==> src/rtl/mcs_bridge_pkg.sv <==
`default_nettype none
// ============================================================================
//  Module      : mcs_bridge_pkg
//  Description : Shared types and constants for the MCS IO-bus to FPro-bus
//                bridge with wait states.
//  Revision    : 1.0  initial release
// ============================================================================
package mcs_bridge_pkg;

    typedef enum logic [1:0] {
        ST_IDLE   = 2'd0,
        ST_ACCESS = 2'd1,
        ST_WAIT   = 2'd2,
        ST_DONE   = 2'd3
    } bridge_state_t;

    // Read data returned when a transfer is aborted by the timeout
    localparam logic [31:0] ERR_RD_DATA = 32'hFFFF_FFFF;
    // FPro word address width, taken from io_address[22:2]
    localparam int FP_ADDR_W  = 21;
    // Most significant address bit of the region index field
    localparam int REGION_MSB = 23;

endpackage
`default_nettype wire

==> src/rtl/mcs_region_dec.sv <==
`default_nettype none
// ============================================================================
//  Module      : mcs_region_dec
//  Description : Combinational bridge-window hit detect and one-hot region
//                decode of an MCS IO address.
//  Ports       : i_address  MCS IO address
//                o_hit      address lies in the bridge window (bits [31:24])
//                o_sel      one-hot region select
//  Revision    : 1.0  initial release
// ============================================================================
module mcs_region_dec
    import mcs_bridge_pkg::*;
#(
    parameter logic [31:0] BRG_BASE = 32'hc000_0000,
    parameter int          N_REGION = 2
) (
    input  logic [31:0]         i_address,
    output logic                o_hit,
    output logic [N_REGION-1:0] o_sel
);

    assign o_hit = (i_address[31:24] == BRG_BASE[31:24]);

    generate
        if (N_REGION > 1) begin : g_multi
            localparam int c_IDX_W = $clog2(N_REGION);
            logic [c_IDX_W-1:0] w_idx;
            logic               w_unused_lo;

            assign w_idx       = i_address[REGION_MSB -: c_IDX_W];
            assign w_unused_lo = ^i_address[REGION_MSB-c_IDX_W:0];

            always_comb begin
                o_sel        = '0;
                o_sel[w_idx] = 1'b1;
            end
        end else begin : g_single
            logic w_unused_lo;

            assign w_unused_lo = ^i_address[REGION_MSB:0];
            assign o_sel       = '1;
        end
    endgenerate

endmodule
`default_nettype wire

==> src/rtl/mcs_bridge_ws.sv <==
`default_nettype none
// ============================================================================
//  Module      : mcs_bridge_ws
//  Description : MicroBlaze MCS IO-bus to FPro-bus bridge with programmable
//                read latency, per-region ready handshake and timeout.
//  Ports       : clk, reset_n (async, active-low)
//                io_*   MCS IO bus (strobes, address, data, byte enables,
//                       registered read data, one-cycle io_ready pulse)
//                fp_*   FPro bus (one-hot cs, rd/wr strobes, word address,
//                       write data, byte enables, per-region rd data/ready)
//                busy     high whenever the bridge is not idle
//                err_cnt  saturating count of window misses and timeouts
//  Revision    : 1.0  initial release
// ============================================================================
module mcs_bridge_ws
    import mcs_bridge_pkg::*;
#(
    parameter logic [31:0] BRG_BASE = 32'hc000_0000,
    parameter int          N_REGION = 2,
    parameter int          RD_LAT   = 1,
    parameter int          TIMEOUT  = 255
) (
    input  logic                     clk,
    input  logic                     reset_n,
    input  logic                     io_addr_strobe,
    input  logic                     io_read_strobe,
    input  logic                     io_write_strobe,
    input  logic [3:0]               io_byte_enable,
    input  logic [31:0]              io_address,
    input  logic [31:0]              io_write_data,
    output logic [31:0]              io_read_data,
    output logic                     io_ready,
    output logic [N_REGION-1:0]      fp_cs,
    output logic                     fp_wr,
    output logic                     fp_rd,
    output logic [FP_ADDR_W-1:0]     fp_addr,
    output logic [31:0]              fp_wr_data,
    output logic [3:0]               fp_be,
    input  logic [32*N_REGION-1:0]   fp_rd_data,
    input  logic [N_REGION-1:0]      fp_ready,
    output logic                     busy,
    output logic [7:0]               err_cnt
);

    localparam int                 c_CNT_W   = $clog2(TIMEOUT + 1);
    localparam logic [c_CNT_W-1:0] c_RD_LAT  = c_CNT_W'(RD_LAT);
    localparam logic [c_CNT_W-1:0] c_TIMEOUT = c_CNT_W'(TIMEOUT);

    bridge_state_t          r_state;
    logic [c_CNT_W-1:0]     r_cnt;
    logic                   r_we;
    logic [N_REGION-1:0]    r_sel;
    logic [31:0]            r_rd_data;
    logic                   r_ready;
    logic [N_REGION-1:0]    r_cs;
    logic                   r_fp_wr;
    logic                   r_fp_rd;
    logic [FP_ADDR_W-1:0]   r_addr;
    logic [31:0]            r_wdata;
    logic [3:0]             r_be;
    logic                   r_busy;
    logic [7:0]             r_err_cnt;

    logic                   w_hit;
    logic [N_REGION-1:0]    w_sel;
    logic                   w_start;
    logic                   w_rdy;
    logic                   w_done;
    logic                   w_timeout;
    logic [31:0]            w_rd_slice;

    mcs_region_dec #(
        .BRG_BASE (BRG_BASE),
        .N_REGION (N_REGION)
    ) u_dec (
        .i_address (io_address),
        .o_hit     (w_hit),
        .o_sel     (w_sel)
    );

    // A read and a write strobe together are handled as a write
    assign w_start   = io_addr_strobe && (io_read_strobe || io_write_strobe);
    assign w_rdy     = |(fp_ready & r_sel);
    assign w_done    = w_rdy && (r_we || (r_cnt >= c_RD_LAT));
    assign w_timeout = (r_cnt == c_TIMEOUT);

    always_comb begin
        w_rd_slice = '0;
        for (int i = 0; i < N_REGION; i++) begin
            if (r_sel[i]) begin
                w_rd_slice = fp_rd_data[i*32 +: 32];
            end
        end
    end

    always_ff @(posedge clk or negedge reset_n) begin
        if (!reset_n) begin
            r_state   <= ST_IDLE;
            r_cnt     <= '0;
            r_we      <= 1'b0;
            r_sel     <= '0;
            r_rd_data <= '0;
            r_ready   <= 1'b0;
            r_cs      <= '0;
            r_fp_wr   <= 1'b0;
            r_fp_rd   <= 1'b0;
            r_addr    <= '0;
            r_wdata   <= '0;
            r_be      <= '0;
            r_busy    <= 1'b0;
            r_err_cnt <= '0;
        end else begin
            r_ready <= 1'b0;
            case (r_state)
                ST_IDLE: begin
                    if (w_start) begin
                        r_addr  <= io_address[FP_ADDR_W+1:2];
                        r_wdata <= io_write_data;
                        r_be    <= io_byte_enable;
                        r_we    <= io_write_strobe;
                        r_sel   <= w_sel;
                        r_cnt   <= '0;
                        r_busy  <= 1'b1;
                        if (w_hit) begin
                            r_state <= ST_ACCESS;
                            r_cs    <= w_sel;
                            r_fp_wr <= io_write_strobe;
                            r_fp_rd <= !io_write_strobe;
                        end else begin
                            // Window miss: complete immediately, no FPro cycle
                            r_state   <= ST_DONE;
                            r_ready   <= 1'b1;
                            r_rd_data <= '0;
                            if (r_err_cnt != 8'hFF) begin
                                r_err_cnt <= r_err_cnt + 8'd1;
                            end
                        end
                    end
                end
                ST_ACCESS, ST_WAIT: begin
                    // Strobes are single-cycle; cs stays up while waiting
                    r_fp_wr <= 1'b0;
                    r_fp_rd <= 1'b0;
                    if (w_done) begin
                        if (!r_we) begin
                            r_rd_data <= w_rd_slice;
                        end
                        r_state <= ST_DONE;
                        r_ready <= 1'b1;
                        r_cs    <= '0;
                    end else if (w_timeout) begin
                        r_rd_data <= ERR_RD_DATA;
                        r_state   <= ST_DONE;
                        r_ready   <= 1'b1;
                        r_cs      <= '0;
                        if (r_err_cnt != 8'hFF) begin
                            r_err_cnt <= r_err_cnt + 8'd1;
                        end
                    end else begin
                        r_cnt   <= r_cnt + 1'b1;
                        r_state <= ST_WAIT;
                    end
                end
                ST_DONE: begin
                    r_state <= ST_IDLE;
                    r_busy  <= 1'b0;
                end
                default: begin
                    r_state <= ST_IDLE;
                    r_busy  <= 1'b0;
                end
            endcase
        end
    end

    assign io_read_data = r_rd_data;
    assign io_ready     = r_ready;
    assign fp_cs        = r_cs;
    assign fp_wr        = r_fp_wr;
    assign fp_rd        = r_fp_rd;
    assign fp_addr      = r_addr;
    assign fp_wr_data   = r_wdata;
    assign fp_be        = r_be;
    assign busy         = r_busy;
    assign err_cnt      = r_err_cnt;

endmodule
`default_nettype wire

==> config.mk <==
export PLATFORM = asap7
export DESIGN_NAME = mcs_bridge_ws
export DESIGN_NICKNAME = d
export VERILOG_FILES = /design/src/rtl/mcs_bridge_pkg.sv /design/src/rtl/mcs_region_dec.sv /design/src/rtl/mcs_bridge_ws.sv
export SDC_FILE = /design/constraint.sdc
export NUM_CORES = 1
export LEC_CHECK = 0
export ABC_AREA = 1
export BUFFER_PORTS_ARGS = -buffer_cell BUFx2_ASAP7_75t_R
export CAP_MARGIN = 20
export CORE_MARGIN = 1.5
export CORE_UTILIZATION = 50
export CORNER = TC
export CTS_CLUSTER_DIAMETER = 10
export DETAILED_ROUTE_END_ITERATION = 6
export GPL_ROUTABILITY_DRIVEN = 0
export GPL_TIMING_DRIVEN = 0
export PLACE_DENSITY = 0.79
export SYNTH_ARGS = -nofsm -noshare
export SYNTH_HDL_FRONTEND = slang
export SYNTH_SLANG_ARGS = --single-unit
==> constraint.sdc <==
# times in ps, capacitances in fF
create_clock -name clk -period 406 [get_ports clk]
set_input_delay 20.3 -clock clk [delete_from_list [all_inputs] [get_ports clk]]
set_output_delay 20.3 -clock clk [all_outputs]
set_load 5 [all_outputs]
After elaboration in Yosys (flattened, before gate mapping)
Cells that the tools add are included.

word-level totals
  register bits after elaboration = 116
  bits of input ports = 139
  logic and storage cells = 95

operators by class
  $add $sub $neg = 2
  magnitude comparators = 3
  eq/ne operators = 14
  muxes and demuxes = 43
  bitwise operators = 1
  reductions and logical operators = 18

operator list
  kind                 number
  $mux 32              7
  $mux 8               8
  $pmux 32 s2          1
  $pmux 8 s2           2
  $add 8x1->8 const B  2
  $eq 8x8->1 const B   2
  $mux 1               12
  $mux 2               6
  $ne 2x2->1 const B   5
  $reduce_and 5->1     2
  $ge 8x1->1 const B   1
  $ne 8x8->1 const B   1
  $pmux 1 s2           4
  $reduce_and 4->1     2
  $ne 3x3->1 const B   2
  $pmux 2 s3           1
  $eq 2x2->1 const B   2
  $pmux 2 s2           1
  $reduce_and 2->1     2
  $reduce_bool 2->1    2
  $reduce_or 2->1      2
  $logic_and 1x1->1    3
  $reduce_and 3->1     1
  $and 2x2->2          1
  8 further kinds      9

Logic depth before layout (Yosys ltp)
Gate-level depths: netlist of run 1.

  depth in word-level cells = 7
  mapped depth = 11

Modules after synthesis
A second synthesis of run 1 with hierarchy kept.

second synthesis, totals
  cells, all modules = 676
  area, all modules = 99.334 um^2

by module, submodules not included
  module          instances  cells each  area an instance (um^2)  sequential area each (um^2)
  mcs_bridge_ws   1          667         98.255                   43.973
  mcs_region_dec  1          9           1.079                    0.000

Worst setup path after synthesis of run 1
No wires, ideal clock.

  kind = reg2reg
  start = register r_cnt[2]
  end = register r_cnt[4]
  arrival time = 279.6 ps
  setup slack = 97.8 ps
  stages on the path, launching flop included = 10
  period minus slack after synthesis = 308.2 ps
  cells stage by stage = DFFASRHQNx1 -> NAND2x1 -> NOR3x1 -> AOI21x1 -> BUFx3 -> NOR2x1 -> OAI21x1 -> BUFx2 -> NAND2x1 -> OAI21x1

between the ends
  word-level cells in the longest chain between the ends = 5
  elaborated cells between the ends (all ways) = 11
  classes of those cells = 1 x add/sub; 1 x order compare; 3 x eq/ne; 3 x mux; 3 x reduce/logical

ends and longest elaborated chain
  element                     RTL line              source
  start: declaration          mcs_bridge_ws.sv:50   logic [c_CNT_W-1:0] r_cnt;
  start signal: assignment    mcs_bridge_ws.sv:160  r_cnt <= r_cnt + 1'b1;
  $ge 8x1->1                  mcs_bridge_ws.sv:84   assign w_done = w_rdy && (r_we || (r_cnt >= c_RD_LAT));
  $logic_or 1x1->1            mcs_bridge_ws.sv:84
  $logic_and 1x1->1           mcs_bridge_ws.sv:84
  $ne 2x2->1 (no line)        --
  $reduce_and 4->1 (no line)  --

Several ways; a longest one is shown, not always the timed one. The select of a mux whose other input is x is not followed.
A chain may end at the register's enable or synchronous reset.

Worst setup path in the final report of run 1
  start = register r_state[1]
  end = register r_rd_data[28], in the netlist io_read_data[28]

between the ends
  word-level cells in the longest chain between the ends = 4
  elaborated cells between the ends (all ways) = 11
  classes of those cells = 6 x eq/ne; 1 x mux; 4 x reduce/logical

ends and longest elaborated chain
  element                                                    RTL line              source
  start: declaration                                         mcs_bridge_ws.sv:49   bridge_state_t r_state;
  start signal: assignment                                   mcs_bridge_ws.sv:98   r_state <= ST_IDLE;
  start signal: assignment                                   mcs_bridge_ws.sv:125  r_state <= ST_ACCESS;
  start signal: assignment                                   mcs_bridge_ws.sv:131  r_state <= ST_DONE;
  $eq 2x1->1 or $eq 2x2->1 (tied branches)                   mcs_bridge_ws.sv:114  case (r_state)
  $reduce_or 2->1                                            mcs_bridge_ws.sv:114
  $ne 3x3->1 (no line) or $reduce_bool 2->1 (tied branches)  --
  $reduce_and 5->1 (no line)                                 --
  end signal: assignment                                     mcs_bridge_ws.sv:146  r_rd_data <= w_rd_slice;
  end: declaration                                           mcs_bridge_ws.sv:53   logic [31:0] r_rd_data;

Several ways; a longest one is shown, not always the timed one.

==> results of run 1 <==
kinds of logic after synthesis:
family          count (synthesis)  synth area share [%]
compound gates                199                 22.44
flops                         116                 44.83
xor+xnor                        7                 1.144
other cells                     1               0.04459
simple gates                  205                 21.80
buf+inv                       168                 9.735
per-stage QoR:
stage | instances | setup WS, ps | total power (uW)
finish | 1455 | 56.21 | 2982
global route | 1455 | 43.95 | 3082
CTS | 1424 | 62.48 | 2926
detailed placement | 1154 | 72.09 | 2376
global placement | 1152 | 73.67 | 2357
floorplan | 811 | 97.84 | 2045
flip-flops by register name (all words and copies together), names as in the netlist:
register,cells
fp_rd,1
fp_wr_data,32
busy,1
r_cnt,8
r_sel,2
r_state,2
io_read_data,32
fp_addr,21
r_we,1
fp_cs,2
err_cnt,8
io_ready,1
fp_wr,1
fp_be,4
tightest hold or removal path, cell delays in order:
cell and delay [ps]:
BUFx2 16, AOI22x1 10, BUFx2 18, AOI21x1 10, NOR3x1 14, NOR2x1 11
placed cells by master, fill, tap and decap left out, types with 3 or more instances in the layout:
cell and n:
BUFx10 17, AND3x1 3, AO21x1 72, INVx1 123
TIEHIx1 116, NAND2x1 33, XOR2x2 7, AOI22x1 33
AOI21x1 69, NOR2x2 4, NOR2x1 112, OAI21x1 21
NAND3x1 6, INVx4 5, INVx3 4, INVx6 3
AND2x2 5, BUFx2 532, BUFx12f 3, NOR3x1 37
BUFx3 9, INVx2 3, BUFx4f 3, DFFASRHQNx1 116
OA21x2 4
worst min-delay path by stage:
| stage | startpoint | to |
|---|---|---|
| after floorplan | reset_n | busy$_DFFE_PN0P_ |
| after CTS | fp_rd_data[25] | io_read_data[25]$_DFFE_PN0P_ |
| final | fp_rd_data[44] | io_read_data[12]$_DFFE_PN0P_ |
| after global placement | io_address[15] | fp_addr[13]$_DFFE_PN0P_ |
| after detailed placement | reset_n | io_read_data[1]$_DFFE_PN0P_ |
| after global routing | fp_rd_data[44] | io_read_data[12]$_DFFE_PN0P_ |
Yosys cell counts, drive strengths merged (2+ instances only):
cell	instances	area (um^2)
AND2	5	0.4374
AND3	3	0.2624
AO21	72	6.299
AOI21	69	8.048
AOI22	33	4.811
BUF	40	3.805
DFFASRHQN	116	43.97
INV	128	5.745
NAND2	34	3.033
NAND3	6	0.9623
NOR2	116	10.38
NOR3	37	5.934
OA21	4	0.4082
OAI21	21	2.449
OR3	2	0.1750
XOR2	7	1.123
layout make-up:
| class | instances | area [um^2] | area share, % |
|---|---|---|---|
| plain buffers | 40 | 3.805 | 2.551 |
| clock buffers | 19 | 3.747 | 2.512 |
| clock inverters | 13 | 1.414 | 0.9480 |
| inverters | 128 | 5.745 | 3.851 |
| multi-input cells | 411 | 44.53 | 29.85 |
| flip-flops and latches | 116 | 43.97 | 29.48 |
| well taps | 102 | 2.974 | 1.994 |
| tie cells | 116 | 5.074 | 3.401 |
| repair buffers | 510 | 37.92 | 25.42 |
where the power goes:
part	switching, uW	internal (uW)
sequential	110	574
clock	162	207
combinational	1150	781
total	1420	1560
layer usage:
layer | vias up | global-route usage (%) | wire [um]
M1 | 3386 | - | -
M2 | 4796 | 25.09 | 913
M3 | 765 | 25.40 | 1492
M4 | 175 | 3.535 | 359
M5 | 2 | 5.402 | 200
M6 | 0 | 0 | 2
M7 | - | 0 | 0
==> summary.txt, run 1 <==
Worst setup path
  – Most common cell on crit path: BUFx2
  – CP endpoint kind: flop
  – Crit path cell chain: NAND2x2 -> INVx2 -> NOR2x2 -> INVx4 -> BUFx3 -> BUFx2 -> AOI21x1 -> BUFx2 -> NOR3x1 -> NOR2x1
  – Crit path depth: 10
  – Reg-to-reg startpoint: r_state[1]$_DFFE_PN0P_
  – Critical path origin: r_state[1]$_DFFE_PN0P_
  – Worst path top cell family by delay: buffers and inverters
  – CP Class: flop to flop
  – CP Launch Type: flop
  – Critical Path Max Stage Delay: 75 ps
  – Depth of the most critical reg-to-reg path: 10
  – R2R Path End: io_read_data[28]$_DFFE_PN0P_
  – Critical Path AT: 412 ps
  – CP bufs+invs: 5
  – Worst-path maximum fanout: 10
  – Worst R2R Setup Slack: 56 ps
  – Critical Path End: io_read_data[28]$_DFFE_PN0P_
  – Slowest-stage cell, CP: DFFASRHQNx1
  – Crit path required time: 469 ps

Final layout
  – Layout net count: 1479
  – Antenna Cells: 0
  – Fin area: 149.2 um^2
  – Fillers: about 830
  – Area Growth Syn to Fin: 52.08%
  – Share of cells above drive strength 1: between 40 and 50%
  – Core Util, Final: between 70 and 80%

Clock network
  – Clock root buffer: BUFx4
  – Num CTS Buffers: 17
  – H-tree depth: 4
  – Resized cells post-CTS: 0
  – CTS max path bufs: 2
  – Clock Latency Late Sink: 84 ps
  – Clk slew on worst S/H paths: 14 ps
  – Clock sinks: 116
  – # hold bufs at CTS: 238
  – Setup Fix Bufs, Post-CTS: 0
  – CTS tree: built

Run status
  – Run status: finished, final reports clean

Die
  – I/O pin total: 242
  – Die Height: ~17 um
  – Starting Density: between 50% and 60%
  – Total core area: 192.6 um^2
  – Die Area: 289.2 um^2
  – Chip width: 17.01 um
  – # rows: 51

Power and ir drop
  – Pleak: 0.1037 uW
  – Pwr/cell area: 19990 nW/um^2
  – IR drop worst, VDD: 0.007021 V

Timing
  – Hold WS: ~1.1 ps
  – Final Hold Fails: 0
  – Fmax: 2859 MHz
  – Setup TNS: 0 ps
  – Relative slew margins: 60.67%
  – RSZ-0062 raised after global routing: false
  – Number of max-slew violations in the final report: 0
  – Worst-margin pin slew: 125.8 ps
  – Minimum clock period: 349.8 ps
  – Setup-failing EPs final: 0
  – Final Cycle Share: a little under nine tenths
  – Clock Skew: 6.316 ps

Global route
  – Global route total overflow: 0
  – Largest net degree at the start of global routing: between 40 and 50
  – First-pass GRT wire length: 4.421 mm
  – Vias in the first global route: 8562
  – GRT Total Usage: 12.15%

Route
  – Drt pass-1 iters: 4
  – Drt total wl: between 2 and 3 mm
  – Initial DRC count: 149
  – Final ANT Viol Nets: 0
  – DRC violations left: 0
  – Drt via density: 6.271
  – DR WL/cell: 2.040 um
  – Vias post-DR: 9124

Flow run
  – Max Cap Violations: 0

Worst hold path
  – Min-Delay Path Depth: 6
  – Worst hold path type: primary input to flop

Place
  – Placed inst area: roughly 120 um^2
  – DP HPWL: ~1.9 mm
  – # port buffers: 239

Synthesis
  – Yosys reg bits: 116
  – Count of cell types in the netlist: 28
  – Avg Cell Area, Syn: 0.1409 um^2
  – Cell area after synthesis: 98.09 um^2
  – Number of synthesis warnings: 1
  – Post-Syn Instances: 696
  – Register area share after synthesis: ~45%
  – Primary FF master, synth: DFFASRHQNx1
  – Async set-reset flop share out of synthesis: 100.0%
No activity file was read; power rests on OpenSTA's default activity.
==> run 2: changes to the inputs <==
==> constraint.sdc (replaced) <==
# times in ps, capacitances in fF
create_clock -name clk -period 406 [get_ports clk]
set_input_delay 81.2 -clock clk [delete_from_list [all_inputs] [get_ports clk]]
set_output_delay 81.2 -clock clk [all_outputs]
set_load 5 [all_outputs]
==> run 2 against run 1 <==
Compared with the run above: wire length decreased by 21%; flip-flop and latch count unchanged; power decreased by 8.5%; critical path depth decreased by 1; core utilization decreased by 10 points; maximum frequency increased by 2.8%; sequential power decreased by 1%; highest routed layer is now M5.
==> summary.txt, run 2 (synthesized netlist as in run 1, its figures left out) <==
Worst setup path
  – Reg-to-reg startpoint: r_we$_DFFE_PN0P_
  – Worst R2R Setup Slack: 66 ps (+9 ps)
  – Critical Path Max Stage Delay: 80 ps (+5 ps)
  – CP Class: flop to flop
  – Critical path origin: r_we$_DFFE_PN0P_
  – Critical Path End: io_read_data[19]$_DFFE_PN0P_
  – Slowest-stage cell, CP: DFFASRHQNx1
  – Worst-path maximum fanout: 10 (unchanged)
  – CP bufs+invs: 2 (-3)
  – Crit path depth: 9 (-1)
  – Crit path required time: 467 ps (about the same)
  – CP Launch Type: flop
  – R2R Path End: io_read_data[19]$_DFFE_PN0P_
  – CP endpoint kind: flop
  – Critical Path AT: 402 ps (-11 ps)
  – Worst path top cell family by delay: simple AND/OR/NAND/NOR gates
  – Depth of the most critical reg-to-reg path: 9 (-1)
  – Crit path cell chain: NAND2x1 -> NOR3x1 -> AOI21x1 -> BUFx3 -> NAND2x1 -> NOR2x2 -> BUFx3 -> NOR3x1 -> NOR2x1

Route
  – Drt total wl: 2.347 mm (-21%)
  – DRC violations left: 0 (unchanged)
  – Drt pass-1 iters: 2 (-2)
  – Wl on M2: 802 um (-12%)
  – Final ANT Viol Nets: 0 (unchanged)
  – Routed length on M3: 1.052 mm (-29%)
  – Vias post-DR: 7510 (-18%)
  – M4 wire len: 296 um (-18%)
  – DR WL/cell: 1.979 um (-3.0%)
  – Initial DRC count: 107 (-28%)
  – Drt via density: 6.332 (+0.98%)

Clock network
  – CTS tree: built
  – # hold bufs at CTS: 0 (-100%)
  – H-tree depth: 4 (unchanged)
  – Setup Fix Bufs, Post-CTS: 0 (unchanged)
  – Clk slew on worst S/H paths: 15 ps (about the same)
  – Clock Latency Late Sink: 84 ps (about the same)
  – Clock root buffer: BUFx4
  – CTS max path bufs: 2 (unchanged)
  – Num CTS Buffers: 17 (unchanged)
  – Resized cells post-CTS: 0 (unchanged)
  – Clock sinks: 116 (unchanged)

Power and ir drop
  – Internal power: 1402 uW (-10%)
  – Clk pwr share: 13.4% (+1.0 points)
  – Pwr/cell area: 21050 nW/um^2 (+5.3%)
  – Combinational group share of total power: 61.8% (-2.9 points)
  – Pleak: 0.08487 uW (-18%)
  – Power share of the sequential group: 24.8% (+1.9 points)
  – Sw Share: 48.61% (+0.98 points)
  – IR drop worst, VDD: 0.007040 V (+0.27%)
  – Switching power: 1326 uW (-6.6%)
  – Post-layout power: 2728 uW (-8.5%)

Die
  – Total core area: 192.6 um^2 (unchanged)
  – Chip width: 17.01 um (unchanged)
  – I/O pin total: 242 (unchanged)
  – Die Area: 289.2 um^2 (unchanged)
  – # rows: 51 (unchanged)
  – Starting Density: 50.93% (unchanged)
  – Die Height: 17.01 um (unchanged)

Global route
  – GRT Total Usage: 9.870% (-2.3 points)
  – First-pass GRT wire length: 3.592 mm (-19%)
  – Global route total overflow: 0 (unchanged)
  – Largest net degree at the start of global routing: 46 (unchanged)
  – Vias in the first global route: 6979 (-18%)

Final layout
  – Commonest non-fill, non-tap cell in the layout: BUFx2
  – Fillers: 1055 (+27%)
  – Area Growth Syn to Fin: 32.09%
  – Antenna Cells: 0 (unchanged)
  – Share of cells above drive strength 1: 31.27% (-14 points)
  – Layout net count: 1210 (-18%)
  – Most frequent cells in the layout: 263 x BUFx2, 123 x INVx1, 116 x DFFASRHQNx1, 116 x TIEHIx1, 112 x NOR2x1

Flow run
  – Max Cap Violations: 0 (unchanged)

Place
  – DP HPWL: 1.894 mm (unchanged)
  – # port buffers: 239 (unchanged)

Timing
  – Setup TNS: 0 ps (unchanged)
  – Worst-margin pin slew: 107.0 ps (-18.87 ps)
  – Setup-failing EPs final: 0 (unchanged)
  – Minimum clock period: 340.3 ps (-9.462 ps)
  – Hold WS: 4.623 ps (+3.503 ps)
  – Clock Skew: 5.935 ps (-0.3810 ps)
  – Relative slew margins: 66.57% (+5.9 points)
  – Number of max-slew violations in the final report: 0 (unchanged)
  – Final Cycle Share: 83.83% (-2.3 points)
  – Final Hold Fails: 0 (unchanged)
  – Fmax: 2938 MHz (+2.8%)
  – RSZ-0062 raised after global routing: false

Worst hold path
  – Worst hold path type: primary input to async pin

Run status
  – Run status: finished, final reports clean
[run 2: cell type report]
type                    count  area [um^2]  area share (%)
plain buffers              40        3.805           2.937
clock buffers              19        3.747           2.892
clock inverters            13        1.414           1.091
inverters                 128        5.745           4.433
multi-input cells         411        44.53           34.36
flip-flops and latches    116        43.97           33.94
well taps                 102        2.974           2.295
tie cells                 116        5.074           3.916
repair buffers            241        18.31           14.13
[run 2: routing by layer]
layer,vias up,track usage (%),part of all wire [%]
M7,-,0,0
M6,0,0,0
M5,0,5.204,8.4
M4,167,3.439,13
M3,562,18.26,45
M2,3933,22.03,34
M1,2848,-,-
[run 2: worst min path at each step]
| stage | start | end | depth (start not counted) |
|---|---|---|---|
| 2_1_floorplan | fp_rd$_DFFE_PN0P_ | fp_rd$_DFFE_PN0P_ | 1 |
| 3_3_place_gp | fp_rd$_DFFE_PN0P_ | fp_rd$_DFFE_PN0P_ | 1 |
| 3_5_place_dp | fp_rd$_DFFE_PN0P_ | fp_rd$_DFFE_PN0P_ | 1 |
| 4_1_cts | reset_n | fp_wr_data[19]$_DFFE_PN0P_ | 1 |
| 5_1_grt | reset_n | fp_wr_data[19]$_DFFE_PN0P_ | 1 |
| 6_report | reset_n | fp_wr_data[21]$_DFFE_PN0P_ | 1 |
[run 2: per-stage QoR]
step,worst slack [ps],utilization (%),std cells,cell area [um^2]
2_1_floorplan,97.84,-,811,103.1
3_3_place_gp,73.67,64.14,1152,123.5
3_5_place_dp,72.09,64.60,1154,124.4
4_1_cts,68.11,67.28,1186,129.6
5_1_grt,54.23,67.28,1186,129.6
6_report,65.67,67.28,1186,129.6
[run 2: power groups by stage]
stage	sequential [uW]	clock (uW)	combinational [uW]
after global placement	682	0	1670
after floorplan	674	0	1370
after detailed placement	685	0	1690
final	676	366	1690
after global routing	686	382	1760
after CTS	677	370	1700
==> run 3: changes to the inputs <==
- clock period: 406 -> 320 ps (I/O delays scaled with it)
==> run 3 against run 2 <==
Compared with the run above: global-route usage rose by 0.20 points; register-to-register slack got worse by 57 ps; core utilization rose by 3.1 points; critical path type unchanged; highest routed layer unchanged.
==> summary.txt, run 3 (synthesized netlist as in run 1, its figures left out) <==
Route
  – Initial DRC count: 117 (+9.3%)
  – Vias post-DR: 7899 (+5.2%)
  – Final ANT Viol Nets: 0 (unchanged)
  – DRC violations left: 0 (unchanged)
  – Drt via density: 6.274 (-0.92%)
  – Drt total wl: 2.495 mm (+6.3%)
  – Drt pass-1 iters: 4 (+2)
  – DR WL/cell: 1.982 um (+0.14%)

Final layout
  – Fin area: 135.6 um^2 (+4.7%)
  – Most frequent cells in the layout: 316 x BUFx2, 123 x INVx1, 116 x DFFASRHQNx1, 116 x TIEHIx1, 112 x NOR2x1
  – Antenna Cells: 0 (unchanged)
  – Multi-input gate area: 44.59 um^2 (+0.13%)
  – Layout net count: 1283 (+6.0%)
  – Commonest non-fill, non-tap cell in the layout: BUFx2
  – Seq. cell area: 43.97 um^2 (unchanged)
  – Fillers: 983 (-6.8%)
  – Area Growth Syn to Fin: 38.24%
  – Share of cells above drive strength 1: 35.70% (+4.4 points)

Place
  – # port buffers: 239 (unchanged)
  – Placed inst area: 124.4 um^2 (unchanged)
  – DP HPWL: 1.894 mm (unchanged)
  – Worst slack at placement: -13.92 ps (-86.00 ps)

Global route
  – M2 Use GR: 22.23% (+0.20 points)
  – First-pass GRT wire length: 3.672 mm (+2.2%)
  – Vias in the first global route: 7153 (+2.5%)
  – Most used routing layer: M2
  – GRT Total Usage: 10.07% (+0.20 points)
  – Global routing usage on M3: 18.85% (+0.60 points)
  – Largest net degree at the start of global routing: 46 (unchanged)
  – M4 usage: 3.576% (+0.14 points)
  – Global route total overflow: 0 (unchanged)

Power and ir drop
  – IR drop worst, VDD: 0.008687 V (+23%)
  – Pleak: 0.09227 uW (+8.7%)
  – Pwr/cell area: 26100 nW/um^2 (+24%)

Timing
  – Number of max-slew violations in the final report: 0 (unchanged)
  – Clock Skew: 6.210 ps (+0.2743 ps)
  – Worst-margin pin slew: 105.0 ps (-2.008 ps)
  – Minimum clock period: 311.4 ps (-28.97 ps)
  – Relative slew margins: 67.20% (+0.63 points)
  – Final Hold Fails: 0 (unchanged)
  – Setup-failing EPs final: 0 (unchanged)
  – Fin worst setup slack: 8.642 ps (-57.03 ps)
  – Final Cycle Share: 97.30% (+13 points)
  – Fmax: 3212 MHz (+9.3%)

Worst setup path
  – Reg-to-reg startpoint: r_cnt[0]$_DFFE_PN0P_
  – Most common cell on crit path: OAI21x1
  – CP Launch Type: flop
  – CP Class: flop to flop
  – Critical Path AT: 373 ps (-29 ps)
  – Critical Path Max Stage Delay: 66 ps (-14 ps)
  – Slowest-stage cell, CP: DFFASRHQNx1
  – Worst path top cell family by delay: buffers and inverters
  – CP endpoint kind: flop
  – Critical path origin: r_cnt[0]$_DFFE_PN0P_
  – Worst-path maximum fanout: 10 (unchanged)
  – CP bufs+invs: 4 (+2)
  – Crit path cell chain: BUFx3 -> NOR3x1 -> NAND2x1 -> OAI21x1 -> OAI21x1 -> BUFx6f -> INVx5 -> BUFx12f -> AOI21x1 -> NOR2x1
  – Crit path required time: 381 ps (-86 ps)

Die
  – Die Area: 289.2 um^2 (unchanged)
  – Total core area: 192.6 um^2 (unchanged)
  – I/O pin total: 242 (unchanged)
  – # rows: 51 (unchanged)
  – Starting Density: 50.93% (unchanged)
  – Die Height: 17.01 um (unchanged)
  – Chip width: 17.01 um (unchanged)

Clock network
  – Num CTS Buffers: 17 (unchanged)
  – Clock Latency Late Sink: 84 ps (about the same)
  – H-tree depth: 4 (unchanged)
  – CTS tree: built
  – Clk slew on worst S/H paths: 15 ps (about the same)
  – CTS max path bufs: 2 (unchanged)
  – Clock root buffer: BUFx4
  – Clock sinks: 116 (unchanged)

Run status
  – Run status: finished, final reports clean

Flow run
  – Max Cap Violations: 0 (unchanged)

Worst hold path
  – Worst hold path type: primary input to flop
  – Worst Hold Launch: io_write_data[2]
run 3: power by group:
| part | switching (uW) | leakage (uW) | internal, uW | total (uW) |
|---|---|---|---|---|
| Clock | 203 | 0.00702 | 263 | 466 |
| Sequential | 126 | 0.0201 | 728 | 855 |
| Combinational | 1380 | 0.0651 | 837 | 2220 |
run 3: per-stage QoR:
stage                     utilization, %  std cells  hold WS [ps]  total power (uW)  TNS (ps)
after detailed placement           64.60       1154         56.76              3014    -391.1
after global placement             64.14       1152         56.86              2991    -360.1
after floorplan                        -        811         42.84              2595         0
final                              70.41       1259         4.532              3539         0
after global routing               70.41       1259        0.4406              3668  -0.06212
after CTS                          68.75       1218       0.04104              3525         0
run 3: repair_timing:
| action | 4_1_cts | 5_1_grt |
|---|---|---|
| gates resized for setup | 13 | 4 |
| hold buffers | 22 | 34 |
| pin swaps | 1 | 4 |
| hold endpoints to repair | 49 | 34 |
| setup endpoints to repair | 34 | 34 |
| setup buffers | 10 | 7 |
run 3: path summary, 6_finish.rpt:
| kind | end | slack, ps | cells past startpoint |
|---|---|---|---|
| worst max-delay path | io_read_data[19]$_DFFE_PN0P_ | 9 | 10 |
| worst min-delay path | fp_wr_data[2]$_DFFE_PN0P_ | 5 | 2 |
| worst max register to register | io_read_data[19]$_DFFE_PN0P_ | 9 | 10 |
| worst min register to register | fp_cs[1]$_DFFE_PN0P_ | 57 | 1 |
| max in group asynchronous | err_cnt[4]$_DFFE_PN0P_ | 210 | 3 |
| min in group asynchronous | fp_wr_data[21]$_DFFE_PN0P_ | 5 | 2 |
run 3: area by class of cell:
cell class,count,area share [%]
Sequential cell,116,32.43
Tie cell,116,3.742
Tap cell,102,2.193
Inverter,128,4.247
Clock inverter,13,1.043
Clock buffer,19,2.763
Buffer,40,3.096
Multi-Input combinational cell,411,32.88
Timing Repair Buffer,314,17.61
run 3: layer usage:
layer,part of all wire [%],routed length (um)
M7,0,0
M6,0,0
M5,7.7,193
M4,12,306
M3,47,1170
M2,33,825
